## src/rtl/mag_to_twos_serial_pkg.sv

```systemverilog
// Shared types and helpers for the serial sign-magnitude to two's-complement converter.
// Saturation on overflow is enabled by defining MAG_TO_TWOS_SAT_EN.
package mag_to_twos_serial_pkg;

    typedef enum logic [1:0] {
        StIdle,
        StShift,
        StDone
    } state_e;

    localparam int unsigned DEFAULT_WIDTH = 8;

    // Signed limit of a width, returned as a raw bit pattern (valid for width <= 32).
    function automatic logic [31:0] signed_limit(input int unsigned width, input logic neg);
        logic [31:0] half;
        half = 32'd1 << (width - 1);
        return neg ? half : half - 32'd1;
    endfunction

endpackage

```

## src/rtl/mag_to_twos_serial_if.sv

```systemverilog
// Handshake bus for mag_to_twos_serial: magnitude/sign in, two's-complement word out.
interface mag_to_twos_serial_if
    import mag_to_twos_serial_pkg::*;
#(
    parameter int unsigned WIDTH = DEFAULT_WIDTH
);
    logic             in_valid;
    logic             in_ready;
    logic [WIDTH-1:0] mag;
    logic             sign;
    logic             out_valid;
    logic             out_ready;
    logic [WIDTH-1:0] value;
    logic             overflow;

    modport master (
        output in_valid, mag, sign, out_ready,
        input  in_ready, out_valid, value, overflow
    );

    modport slave (
        input  in_valid, mag, sign, out_ready,
        output in_ready, out_valid, value, overflow
    );
endinterface

```

## src/rtl/twos_serial_cell.sv

```systemverilog
// One bit of serial two's-complement negation: copy bits up to and including the first 1,
// invert the rest when negating. The seen_one state is held by the caller.
module twos_serial_cell (
    input  logic i_b,
    input  logic i_sign,
    input  logic i_seen_one,
    output logic o_out,
    output logic o_seen_one
);
    assign o_out      = i_b ^ (i_sign & i_seen_one);
    assign o_seen_one = i_seen_one | i_b;
endmodule

```

## src/rtl/mag_to_twos_serial.sv

```systemverilog
// Bit-serial sign-magnitude to two's-complement converter, LSB first, WIDTH cycles per word.
// Define MAG_TO_TWOS_SAT_EN to saturate the result on overflow instead of wrapping.
module mag_to_twos_serial
    import mag_to_twos_serial_pkg::*;
#(
    parameter int unsigned WIDTH = DEFAULT_WIDTH
) (
    input logic                 clk,
    input logic                 rst,
    mag_to_twos_serial_if.slave bus
);
    localparam int unsigned CNT_W = $clog2(WIDTH);

    state_e           r_state, w_state_next;
    logic [WIDTH-1:0] r_shift, w_shift_next;
    logic [WIDTH-1:0] r_value, w_value_next;
    logic [CNT_W-1:0] r_cnt, w_cnt_next;
    logic             r_sign, w_sign_next;
    logic             r_seen_one, w_seen_one_next;
    logic             r_overflow, w_overflow_next;
    logic             w_bit;
    logic             w_cell_seen;
    logic             w_last;
    logic             w_mag_ovf;
`ifdef MAG_TO_TWOS_SAT_EN
    logic [WIDTH-1:0] w_sat;
    assign w_sat = WIDTH'(signed_limit(WIDTH, r_sign));
`endif

    twos_serial_cell u_cell (
        .i_b        (r_shift[0]),
        .i_sign     (r_sign),
        .i_seen_one (r_seen_one),
        .o_out      (w_bit),
        .o_seen_one (w_cell_seen)
    );

    assign w_last = (r_cnt == CNT_W'(WIDTH - 1));

    // Negative side reaches one further: -2^(WIDTH-1) is representable.
    assign w_mag_ovf = bus.sign ? (bus.mag[WIDTH-1] & (|bus.mag[WIDTH-2:0]))
                                : bus.mag[WIDTH-1];

    always_comb begin
        w_state_next    = r_state;
        w_shift_next    = r_shift;
        w_value_next    = r_value;
        w_cnt_next      = r_cnt;
        w_sign_next     = r_sign;
        w_seen_one_next = r_seen_one;
        w_overflow_next = r_overflow;
        unique case (r_state)
            StIdle: begin
                if (bus.in_valid) begin
                    w_shift_next    = bus.mag;
                    w_sign_next     = bus.sign;
                    w_seen_one_next = 1'b0;
                    w_cnt_next      = '0;
                    w_overflow_next = w_mag_ovf;
                    w_state_next    = StShift;
                end
            end
            StShift: begin
                w_shift_next    = r_shift >> 1;
                w_value_next    = {w_bit, r_value[WIDTH-1:1]};
                w_seen_one_next = w_cell_seen;
                w_cnt_next      = r_cnt + CNT_W'(1);
                if (w_last) begin
                    w_cnt_next   = '0;
                    w_state_next = StDone;
`ifdef MAG_TO_TWOS_SAT_EN
                    if (r_overflow) begin
                        w_value_next = w_sat;
                    end
`endif
                end
            end
            StDone: begin
                if (bus.out_ready) begin
                    w_state_next = StIdle;
                end
            end
            default: w_state_next = StIdle;
        endcase
    end

    always_ff @(posedge clk or posedge rst) begin
        if (rst) begin
            r_state    <= StIdle;
            r_shift    <= '0;
            r_value    <= '0;
            r_cnt      <= '0;
            r_sign     <= 1'b0;
            r_seen_one <= 1'b0;
            r_overflow <= 1'b0;
        end else begin
            r_state    <= w_state_next;
            r_shift    <= w_shift_next;
            r_value    <= w_value_next;
            r_cnt      <= w_cnt_next;
            r_sign     <= w_sign_next;
            r_seen_one <= w_seen_one_next;
            r_overflow <= w_overflow_next;
        end
    end

    assign bus.in_ready  = (r_state == StIdle);
    assign bus.out_valid = (r_state == StDone);
    assign bus.value     = r_value;
    assign bus.overflow  = r_overflow;
endmodule

```

## src/flat_wrapper.sv

```systemverilog
// flat-port wrapper written by rule: the top's interface ports become plain ports
module mag_to_twos_serial_flat import mag_to_twos_serial_pkg::*;
#(
    parameter int unsigned WIDTH = DEFAULT_WIDTH
)
  (clk, rst, bus_in_valid, bus_mag, bus_sign, bus_out_ready, bus_in_ready, bus_out_valid, bus_value, bus_overflow);
  mag_to_twos_serial_if #(.WIDTH(WIDTH)) bus_i ();
  input logic clk;
  input logic rst;
  input wire logic [$bits(bus_i.in_valid)-1:0] bus_in_valid;
  input wire logic [$bits(bus_i.mag)-1:0] bus_mag;
  input wire logic [$bits(bus_i.sign)-1:0] bus_sign;
  input wire logic [$bits(bus_i.out_ready)-1:0] bus_out_ready;
  output wire logic [$bits(bus_i.in_ready)-1:0] bus_in_ready;
  output wire logic [$bits(bus_i.out_valid)-1:0] bus_out_valid;
  output wire logic [$bits(bus_i.value)-1:0] bus_value;
  output wire logic [$bits(bus_i.overflow)-1:0] bus_overflow;
  assign bus_i.in_valid = bus_in_valid;
  assign bus_i.mag = bus_mag;
  assign bus_i.sign = bus_sign;
  assign bus_i.out_ready = bus_out_ready;
  assign bus_in_ready = bus_i.in_ready;
  assign bus_out_valid = bus_i.out_valid;
  assign bus_value = bus_i.value;
  assign bus_overflow = bus_i.overflow;
  mag_to_twos_serial #(.WIDTH(WIDTH)) u_core (.clk(clk), .rst(rst), .bus(bus_i));
endmodule
```

## config.mk

```make
export PLATFORM = asap7
export DESIGN_NAME = mag_to_twos_serial_flat
export DESIGN_NICKNAME = d
export VERILOG_FILES = /design/src/rtl/mag_to_twos_serial_pkg.sv /design/src/rtl/mag_to_twos_serial_if.sv /design/src/rtl/twos_serial_cell.sv /design/src/rtl/mag_to_twos_serial.sv /design/src/flat_wrapper.sv
export SDC_FILE = /design/constraint.sdc
export NUM_CORES = 1
export LEC_CHECK = 0
export ABC_AREA = 1
export BUFFER_PORTS_ARGS = -buffer_cell BUFx2_ASAP7_75t_R
export CORE_MARGIN = 2
export CORE_UTILIZATION = 55
export CORNER = TC
export CTS_BUF_LIST = BUFx4_ASAP7_75t_R BUFx8_ASAP7_75t_R
export DETAILED_ROUTE_END_ITERATION = 8
export PLACE_DENSITY = 0.79
export SLEW_MARGIN = 20
export SYNTH_ARGS = -nofsm -noshare
export SYNTH_HDL_FRONTEND = slang
export SYNTH_SLANG_ARGS = --single-unit
```

## constraint.sdc

```tcl
# times in ps, capacitances in fF
create_clock -name clk -period 490 [get_ports clk]
set_input_delay 98 -clock clk [delete_from_list [all_inputs] [get_ports clk]]
set_output_delay 98 -clock clk [all_outputs]
set_load 1 [all_outputs]
```

## After elaboration in Yosys (flattened, before gate mapping)

Index checks and enable logic that the tools add are counted.
W data, S select, Z words.

- Output and inout bits: 11
- Register bits: 24
- Word-level logic and storage cells: 36
- Bits of input ports: 13

- Mux-type cells: 12
- Reductions and logical operators: 6
- Add/sub/neg operators: 1
- Bitwise gates (word level): 4
- Equality and inequality tests: 6

Operators by type and width:

| kind | count |
|---|---|
| $pmux W8 S2 | 1 |
| $mux W8 | 1 |
| $reduce_or A7 Y1 | 1 |
| $mux W2 | 3 |
| $mux W3 | 2 |
| $pmux W2 S3 | 1 |
| $pmux W3 S2 | 1 |
| $ne A2 B2 Y1 const B | 2 |
| $reduce_and A2 Y1 | 2 |
| $add A3 B1 Y3 const B | 1 |
| $eq A3 B3 Y1 const B | 1 |
| $reduce_and A3 Y1 | 1 |
| $and A1 B1 Y1 | 2 |
| $eq A2 B1 Y1 const B | 1 |
| $eq A2 B2 Y1 const B | 1 |
| $logic_not A2 Y1 | 1 |
| $mux W1 | 2 |
| $ne A2 B1 Y1 const B | 1 |
| $pmux W1 S2 | 1 |
| $reduce_bool A2 Y1 | 1 |
| $or A1 B1 Y1 | 1 |
| $xor A1 B1 Y1 | 1 |

## Longest topological paths before layout

Gate-level depths: netlist (run 1).

- Word-level depth: 3
- Depth in mapped cells: 6
- Gate-level depth less buffers: 5

## Hierarchy

Synthesis (run 1) repeated with hierarchy kept, for this count alone.

- Cells, all modules: 147
- Area total of the unflattened synthesis: 20.383 um^2

By module, submodules not included:

| module | sequential area each (um^2) | instances | cells each | area an instance (um^2) |
|---|---|---|---|---|
| mag_to_twos_serial | 9.098 | 1 | 143 | 19.902 |
| twos_serial_cell | 0.000 | 1 | 4 | 0.481 |

## Least setup slack after synthesis (run 1)

Ideal clock, no wire load.

- Kind: input-to-reg
- Start: in bus_in_valid
- End: reg u_core.r_shift[0]
- Buffers on the path: 1
- Setup time: 22.4 ps
- Required time: 467.6 ps
- Stages on the path: 5
- Arrival: 212.8 ps
- Setup slack: 254.8 ps
- Path through: INVx1 > AOI21x1 > BUFx6f > NOR2x2 > AOI21x1

- Word-level cells in the longest chain between the ends: 2

RTL lines:

| item | line | RTL |
|---|---|---|
| start, declared | flat_wrapper.sv:10 | `input wire logic [$bits(bus_i.in_valid)-1:0] bus_in_valid;` |
| $ne A2 B2 Y1 (no line) | -- |  |
| $reduce_and A2 Y1 (no line) | -- |  |
| end signal, assigned | mag_to_twos_serial.sv:98 | `r_shift <= w_shift_next;` |
| end, declared | mag_to_twos_serial.sv:15 | `logic [WIDTH-1:0] r_shift, w_shift_next;` |

Every way passes these cells.
A chain may end at the register's enable or synchronous reset.

## Worst setup path after layout (run 1)

- Start: reg u_core.r_state[0]
- End: out bus_out_valid

- Word-level cells in the longest chain between the ends: 1

RTL lines:

| item | line | RTL |
|---|---|---|
| start, declared | mag_to_twos_serial.sv:14 | `state_e r_state, w_state_next;` |
| start signal, assigned | mag_to_twos_serial.sv:89 | `r_state <= StIdle;` |
| start signal, assigned | mag_to_twos_serial.sv:97 | `r_state <= w_state_next;` |
| $eq A2 B2 Y1 | mag_to_twos_serial.sv:108 | `assign bus.out_valid = (r_state == StDone);` |
| end, declared | flat_wrapper.sv:15 | `output wire logic [$bits(bus_i.out_valid)-1:0] bus_out_valid;` |

Every way passes these cells.

==> results.txt, run 1 <==
Static timing analysis puts the maximum clock frequency at 2990 MHz. The Yosys warning count came out at 1. The minimum clock period came out at 335 ps. For this run, asynchronously set or reset flops after synthesis account for 100%.

By startpoint and endpoint, the worst setup path is classified as flop to primary output. The number of buffers created by CTS is 3. The number of cell rows is 21.

The power density relative to cell area is 12800 nW/um2. In this run the worst setup path begins at u_core.r_state[0]. Data on the critical path is required at its endpoint by 392 ps. In this run the critical register-to-register path is launched from u_core.r_state[1]. The ratio of cells with drive above 1 in the final layout is 20.7%. The leakage power figure came out at 0.0134 uW.

The cell with the largest stage delay on the worst path is DFFASRHQNx1_ASAP7_75t_R. The wire length of the first global-routing pass came out at 536 um. The critical-path maximum fanout came out at 9.

The library cell occupying the most area in the post-synthesis netlist is DFFASRHQNx1_ASAP7_75t_R. The sum of net half-perimeters after detailed placement is 249 um. Global routing consumed, over all layers together, 4.10% of the routing resources. The ratio of routed vias to standard cells is 5.46. The M3 wirelength from detailed routing is 158 um. The die span in x came out at 9.91 um. The run finished with clean final reports. The signal on the critical path passes through INVx1 -> NOR2x1 -> BUFx2.

STA classifies the critical path startpoint as a flop. The total number of vias is 1234. The quantity of hold-fixing buffers added after cts is 0. Between clock sinks in the finished design, the worst skew comes to 2.50 ps.

The first routing iteration left 10 violations. After layout, the worst setup slack is 155 ps. The fill cell instance count of the final layout came out at 195. Sorting the synthesized cells by how often they occur yields DFFASRHQNx1_ASAP7_75t_R (24), NOR2x1_ASAP7_75t_R (22), INVx1_ASAP7_75t_R (21), NAND2x1_ASAP7_75t_R (21), AO21x1_ASAP7_75t_R (17). Buffers added to address setup during post-CTS repair amount to 0. The post-synthesis cell area is 19.2 um2.

STA classifies the critical path endpoint as a primary output. The CTS tree is built. The transition time of the tightest slew-check pin is 200 ps. Broken down by cell family, the worst path's largest delay share belongs to flip-flops. The synthesized instance count is 139. The maximum clock insertion buffer count is 2. The arrival time reported for the critical path endpoint came out at 237 ps. Summing all placed instances gives a cell area of 22.6 um2. The mean post-synth cell area came out at 0.138 um2. The post-route clock period utilization came out at 68.3%.

The count of final hold-check violations came out at 0. At the end of routability-driven placement, the weighted congestion stood at 0.488. Setup violations remaining at the end of the flow were counted as 0. The worst IR drop on VDD is 0.00850 V.

Summed over all layers, the global routing overflow is 0. The routed wire length is 323 um. The post-detailed-route count of antenna-violating nets came out at 0. The most common cell in the synthesized netlist is DFFASRHQNx1_ASAP7_75t_R.

The number of gates resized after CTS was 0. The die covers 98.3 um2. Setup repair after global routing left no endpoint under its margin. The count of H-tree levels built during CTS is 1. During placement, the flow inserted port buffers numbering 23. In this run the most critical hold path is launched from u_core.r_sign.

The synthesized-area fraction occupied by ao, oa, aoi and oai cells is 18.1%. The dominant combinational cell family by area after synthesis is simple AND/OR/NAND/NOR gates. The fraction of the mapped netlist area in adder cells is 0%. The total area inside the core boundary comes to 33.1 um2. The post-route standard cell area excluding fillers is 23.0 um2. The count of TritonRoute iterations in the first routing pass is 3. The number of global-route vias before repair came out at 1166. Adding up every negative setup slack in the final design gives 0 ps. The sequential fraction of the synthesis area came out at 47.3%. Dividing the detail-routed wire length by the instance count gives 1.43 um. The pin count of the biggest net entering global routing is 28.

The number of synthesized register bits came out at 24. The slack of the worst reg-to-reg path is 182 ps. The M2 routed wirelength after detailed routing is 125 um. The tightest slew margin relative to the limit came out at 37.5%. The worst stage delay on the critical path came out at 85 ps. The post-layout net count came out at 198. The root cell of the clock tree is BUFx4_ASAP7_75t_R. The total M4 wirelength after detailed routing came out at 20 um. The clock transition time at the flip-flop clock pins of the worst setup and hold paths came out at 26 ps. The final-report max-slew violation count is 0. The vertical extent of the die came out at 9.91 um.

The area share of the leading cell type in the synthesized netlist is 47.3%. Among all flip-flop cells after synthesis, the most frequent one is DFFASRHQNx1_ASAP7_75t_R. The growth of design area from synthesis to finish came out at 19.6%.

The repair_antennas step left the layout with diodes totalling 0. The pre-CTS setup slack is 186 ps. The area fraction in and, or, nand and nor cells after synthesis is 24.6%.

The count of distinct cell types in the synthesized netlist is 22. The effective utilization at floorplan came out at 58.2%. The I/O pin count is 24. CTS saw 24 sinks. The DRC violations left came out at 0. The min-delay analysis places its worst path in the category flop to flop. Max-cap violations in this run came to 0. For the worst-skew pair, the clock arrives at the later sink with an insertion delay of 53 ps. After synthesis, the cell types taking the most area are DFFASRHQNx1_ASAP7_75t_R (47%), NOR2x1_ASAP7_75t_R (10%), NAND2x1_ASAP7_75t_R (9.6%). The synthesized-area fraction occupied by xor and xnor cells is 1.67%.

The number of buffer and inverter stages on the critical path came out at 2.
-- placed cells by master (no fill, tap or decap), types with 2 or more instances in the layout --
cell type,instances
AO21x1_ASAP7_75t_R,17
AOI21x1_ASAP7_75t_R,9
BUFx2_ASAP7_75t_R,23
BUFx4_ASAP7_75t_R,3
DFFASRHQNx1_ASAP7_75t_R,24
INVx1_ASAP7_75t_R,21
INVx2_ASAP7_75t_R,2
NAND2x1_ASAP7_75t_R,21
NOR2x1_ASAP7_75t_R,22
NOR2x2_ASAP7_75t_R,2
NOR3x1_ASAP7_75t_R,2
OAI21x1_ASAP7_75t_R,4
OR2x2_ASAP7_75t_R,2
TIEHIx1_ASAP7_75t_R,24
-- path summary, 6_finish.rpt --
check	depth (start not counted)	end
min reg2reg	1	u_core.r_sign
max	3	bus_out_valid
max in group asynchronous	2	u_core.r_shift[6]
min in group asynchronous	2	u_core.bus.value[4]
max reg2reg	4	u_core.r_shift[4]
min	1	u_core.r_sign
-- layout make-up --
type / instances / area [um2] / share of cell area (%)
multi-input combinational: 86 / 8.53 / 37.1
tap: 42 / 1.22 / 5.33
sequential: 24 / 9.10 / 39.6
clock inverter: 1 / 0.0729 / 0.317
tie: 24 / 1.05 / 4.57
clock buffer: 3 / 0.306 / 1.33
inverter: 23 / 1.04 / 4.50
timing repair buffer: 23 / 1.68 / 7.29
-- logic make-up after synthesis --
family | Yosys count
AND/OR/NAND/NOR | 51
buffers and inverters | 28
flip-flops | 24
other | 1
AO/OA/AOI/OAI | 33
XOR/XNOR | 2
-- registers in the layout, indices dropped and copies added (netlist names) --
register and count:
u_core.bus.value 8, u_core.r_state 2, u_core.bus.overflow 1, u_core.r_shift 8, u_core.r_sign 1, u_core.r_cnt 3, u_core.r_seen_one 1
-- per-stage QoR --
step / hold WS (ps) / util [%] / power [uW] / std cells
6_report: 57.3 / 69.5 / 294 / 226
5_1_grt: 58.9 / 69.5 / 307 / 226
4_1_cts: 57.7 / 69.5 / 296 / 226
3_5_place_dp: 58.7 / 68.4 / 267 / 222
3_3_place_gp: 57.5 / 68.4 / 264 / 222
2_1_floorplan: 55.8 / - / 246 / 162
-- power by group --
part	switching [uW]	total, uW	internal [uW]
clock network	17.6	29.6	12.0
registers	24.7	120	95.1
logic	80.8	144	63.5
-- worst register-to-register path, stage delays in order, from the launching register on --
cell and delay, ps:
DFFASRHQNx1_ASAP7_75t_R 104, INVx2_ASAP7_75t_R 27, AOI21x1_ASAP7_75t_R 98, NOR2x1_ASAP7_75t_R 40
AOI21x1_ASAP7_75t_R 19
-- per-layer routing --
metal,GRT usage (%),part of all wire [%],up-vias
M7,0,0,-
M6,0,0,0
M5,1.88,5.9,0
M4,1.31,6.2,20
M3,8.05,49,61
M2,8.82,39,662
M1,-,-,491
No activity file was read; power rests on OpenSTA's default activity.
==> inputs of run 2 (changes only) <==
clock period = 315 ps   (was 490 ps; I/O delays follow)
==> results.txt, run 2 (synthesized netlist as in run 1, its figures left out) <==
The flow ran to the end, and the final reports show no timing, DRC or antenna violations. The number of global-route vias before repair came out at 1127 (-3.3%). The highest layer touched by signal routing is M5. The fraction of power consumed by sequential logic is 39.9% (-0.9 points).

The worst IR drop on VDD is 0.0124 V (+45%). The effective utilization at floorplan is 58.2% (unchanged). The standard cell core area came to 33.1 um2 (unchanged). The CTS sink count was 24 (unchanged).

The portion of total power attributed to combinational logic came to 50.0% (+0.9 points). The number of cell rows is 21 (unchanged). The worst hold path belongs to the class primary input to flop. TritonCTS built the clock tree. The clock transition time at the flip-flop clock pins of the worst setup and hold paths came out at 26 ps (about the same). The post-route clock period utilization is 93.8%. The switching power is 193 uW (+56%).

The tightest hold margin came out at 30.0 ps (-27.2 ps). The M2 routed wirelength after detailed routing is 133 um (+6.4%). The max-cap violation count was 0 (unchanged). The total congestion overflow after global routing is 0 (unchanged). The arrival time reported for the critical path endpoint was 232 ps (-5 ps). The global placer's final weighted congestion came out at 0.492 (+0.82%). The number of diodes added for antenna fixing is 0 (unchanged). The number of port buffers is 23 (unchanged). Setup repair after global routing left no endpoint under its margin. The count of TritonRoute iterations in the first routing pass came out at 3 (unchanged). The wire length of the first global-routing pass came out at 531 um (-0.93%). The count of H-tree levels built during CTS came out at 1 (unchanged). The total number of vias is 1198 (-2.9%). The total routing usage reported by global routing is 4.09% (-0.0083 points). The post-layout net count came to 201 (+1.5%). The post-route clock skew came out at 3.07 ps (+0.567 ps). The worst setup path is captured at a primary output. The final-report max-slew violation count came to 0 (unchanged). The proportion of power drawn by the clock network is 10.1% (about the same). The die span in x is 9.91 um (unchanged). The minimum clock period came out at 295 ps. The worst path required time came out at 252 ps (-140 ps).

The multi-input logic area is 8.53 um2 (unchanged). The tightest slew margin relative to the limit came out at 35.5% (-2.0 points). The post-detailed-route count of antenna-violating nets is 0 (unchanged). The total negative slack came to 0 ps (unchanged).

The fill cell instance count of the final layout is 193 (-1.0%). The power density relative to cell area came to 19800 nW/um2 (+55%). The M3 wirelength from detailed routing is 155 um (-1.9%).

The internal cell power came out at 268 uW (+57%). The count of final hold-check violations was 0 (unchanged). The switching share of power came out at 41.8% (-0.14 points). The routed wire length is 321 um (-0.62%). The per-cell routed wire length is 1.40 um (-1.9%).

The growth of design area from synthesis to finish is 20.9%. The vertical extent of the die is 9.91 um (unchanged). The I/O pin count came out at 24 (unchanged). The total M4 wirelength after detailed routing is 15 um (-25%). The sum of net half-perimeters after detailed placement came out at 253 um (+1.6%). The die area is 98.3 um2 (unchanged). The critical-path maximum fanout came out at 9 (unchanged).

The maximum clock insertion buffer count was 2 (unchanged). The clock latency of the later-clocked register in the worst-skew pair came out at 54 ps (about the same). The setup path with the least slack is of type flop to primary output. The final-report setup violation count is 0 (unchanged). The achievable frequency came out at 3390 MHz. The leakage power figure is 0.0138 uW (+3.4%). The DRC violations left came out at 0 (unchanged). The ratio of cells with drive above 1 in the final layout was 21.9% (+1.3 points). The number of buffers created by CTS came to 3 (unchanged).

The worst setup path is launched from a flop. The transition time of the tightest slew-check pin came out at 206 ps (+6.42 ps). The total area of sequential cells came out at 9.10 um2 (unchanged). The quantity of hold-fixing buffers added after cts is 0 (unchanged). Leaving out fill and tap cells, the most frequent cells in the layout are DFFASRHQNx1_ASAP7_75t_R (24), TIEHIx1_ASAP7_75t_R (24), BUFx2_ASAP7_75t_R (23), NOR2x1_ASAP7_75t_R (22).

The post-CTS repair timing setup buffer count is 0 (unchanged). The root cell of the clock tree is BUFx4_ASAP7_75t_R. The number of gates given a new drive strength after cts is 0 (unchanged). The ratio of routed vias to standard cells came to 5.23 (-4.2%).

The DRC marker count from the first detailed-route iteration is 24 (+14). The pin count of the biggest net entering global routing is 25 (-11%).
## run 2: area by class of cell
class                   instances  share of cell area, %
repair buffers                 26                   8.34
tie cells                      24                   4.51
well taps                      42                   5.27
clock buffers                   3                   1.32
clock inverters                 1                  0.313
multi-input cells              86                   36.7
inverters                      23                   4.45
flip-flops and latches         24                   39.1
## run 2: metrics by stage
step / cells / setup WS [ps] / instance area [um2] / power (uW) / utilization (%)
global placement: 225 / 83.0 / 22.9 / 415 / 69.2
finish: 229 / 19.7 / 23.3 / 461 / 70.3
detailed placement: 225 / 78.5 / 22.9 / 419 / 69.2
global route: 229 / 6.90 / 23.3 / 481 / 70.3
floorplan: 162 / 107 / 20.2 / 383 / -
CTS: 229 / 18.6 / 23.3 / 464 / 70.3
## run 2: power groups by stage
stage	sequential, uW	combinational [uW]	clock [uW]
2_1_floorplan	181	202	0
3_3_place_gp	186	229	0
3_5_place_dp	187	232	0
4_1_cts	184	233	47.5
5_1_grt	187	243	50.2
6_report	184	230	46.7
## run 2: layer usage
metal,global-route usage (%),vias to the layer above
M1,-,497
M2,9.46,640
M3,7.74,41
M4,1.11,20
M5,1.71,0
M6,0,0
M7,0,-
## run 2: path summary, 6_finish.rpt
kind / depth (start not counted) / slack, ps / endpoint / from
setup reg to reg: 4 / 89 / u_core.r_shift[2] / u_core.r_state[0]
hold reg to reg: 1 / 57 / u_core.r_sign / u_core.r_sign
min in group asynchronous: 2 / 54 / u_core.bus.value[5] / rst
max in group asynchronous: 2 / 224 / u_core.r_sign / rst
setup / recovery: 3 / 20 / bus_out_valid / u_core.r_state[0]
hold / removal: 3 / 30 / u_core.r_sign / bus_sign
## run 2: critical path, stage by stage (launching register included)
cell	delay [ps]
DFFASRHQNx1_ASAP7_75t_R	84
INVx1_ASAP7_75t_R	51
NOR2x1_ASAP7_75t_R	19
BUFx2_ASAP7_75t_R	23
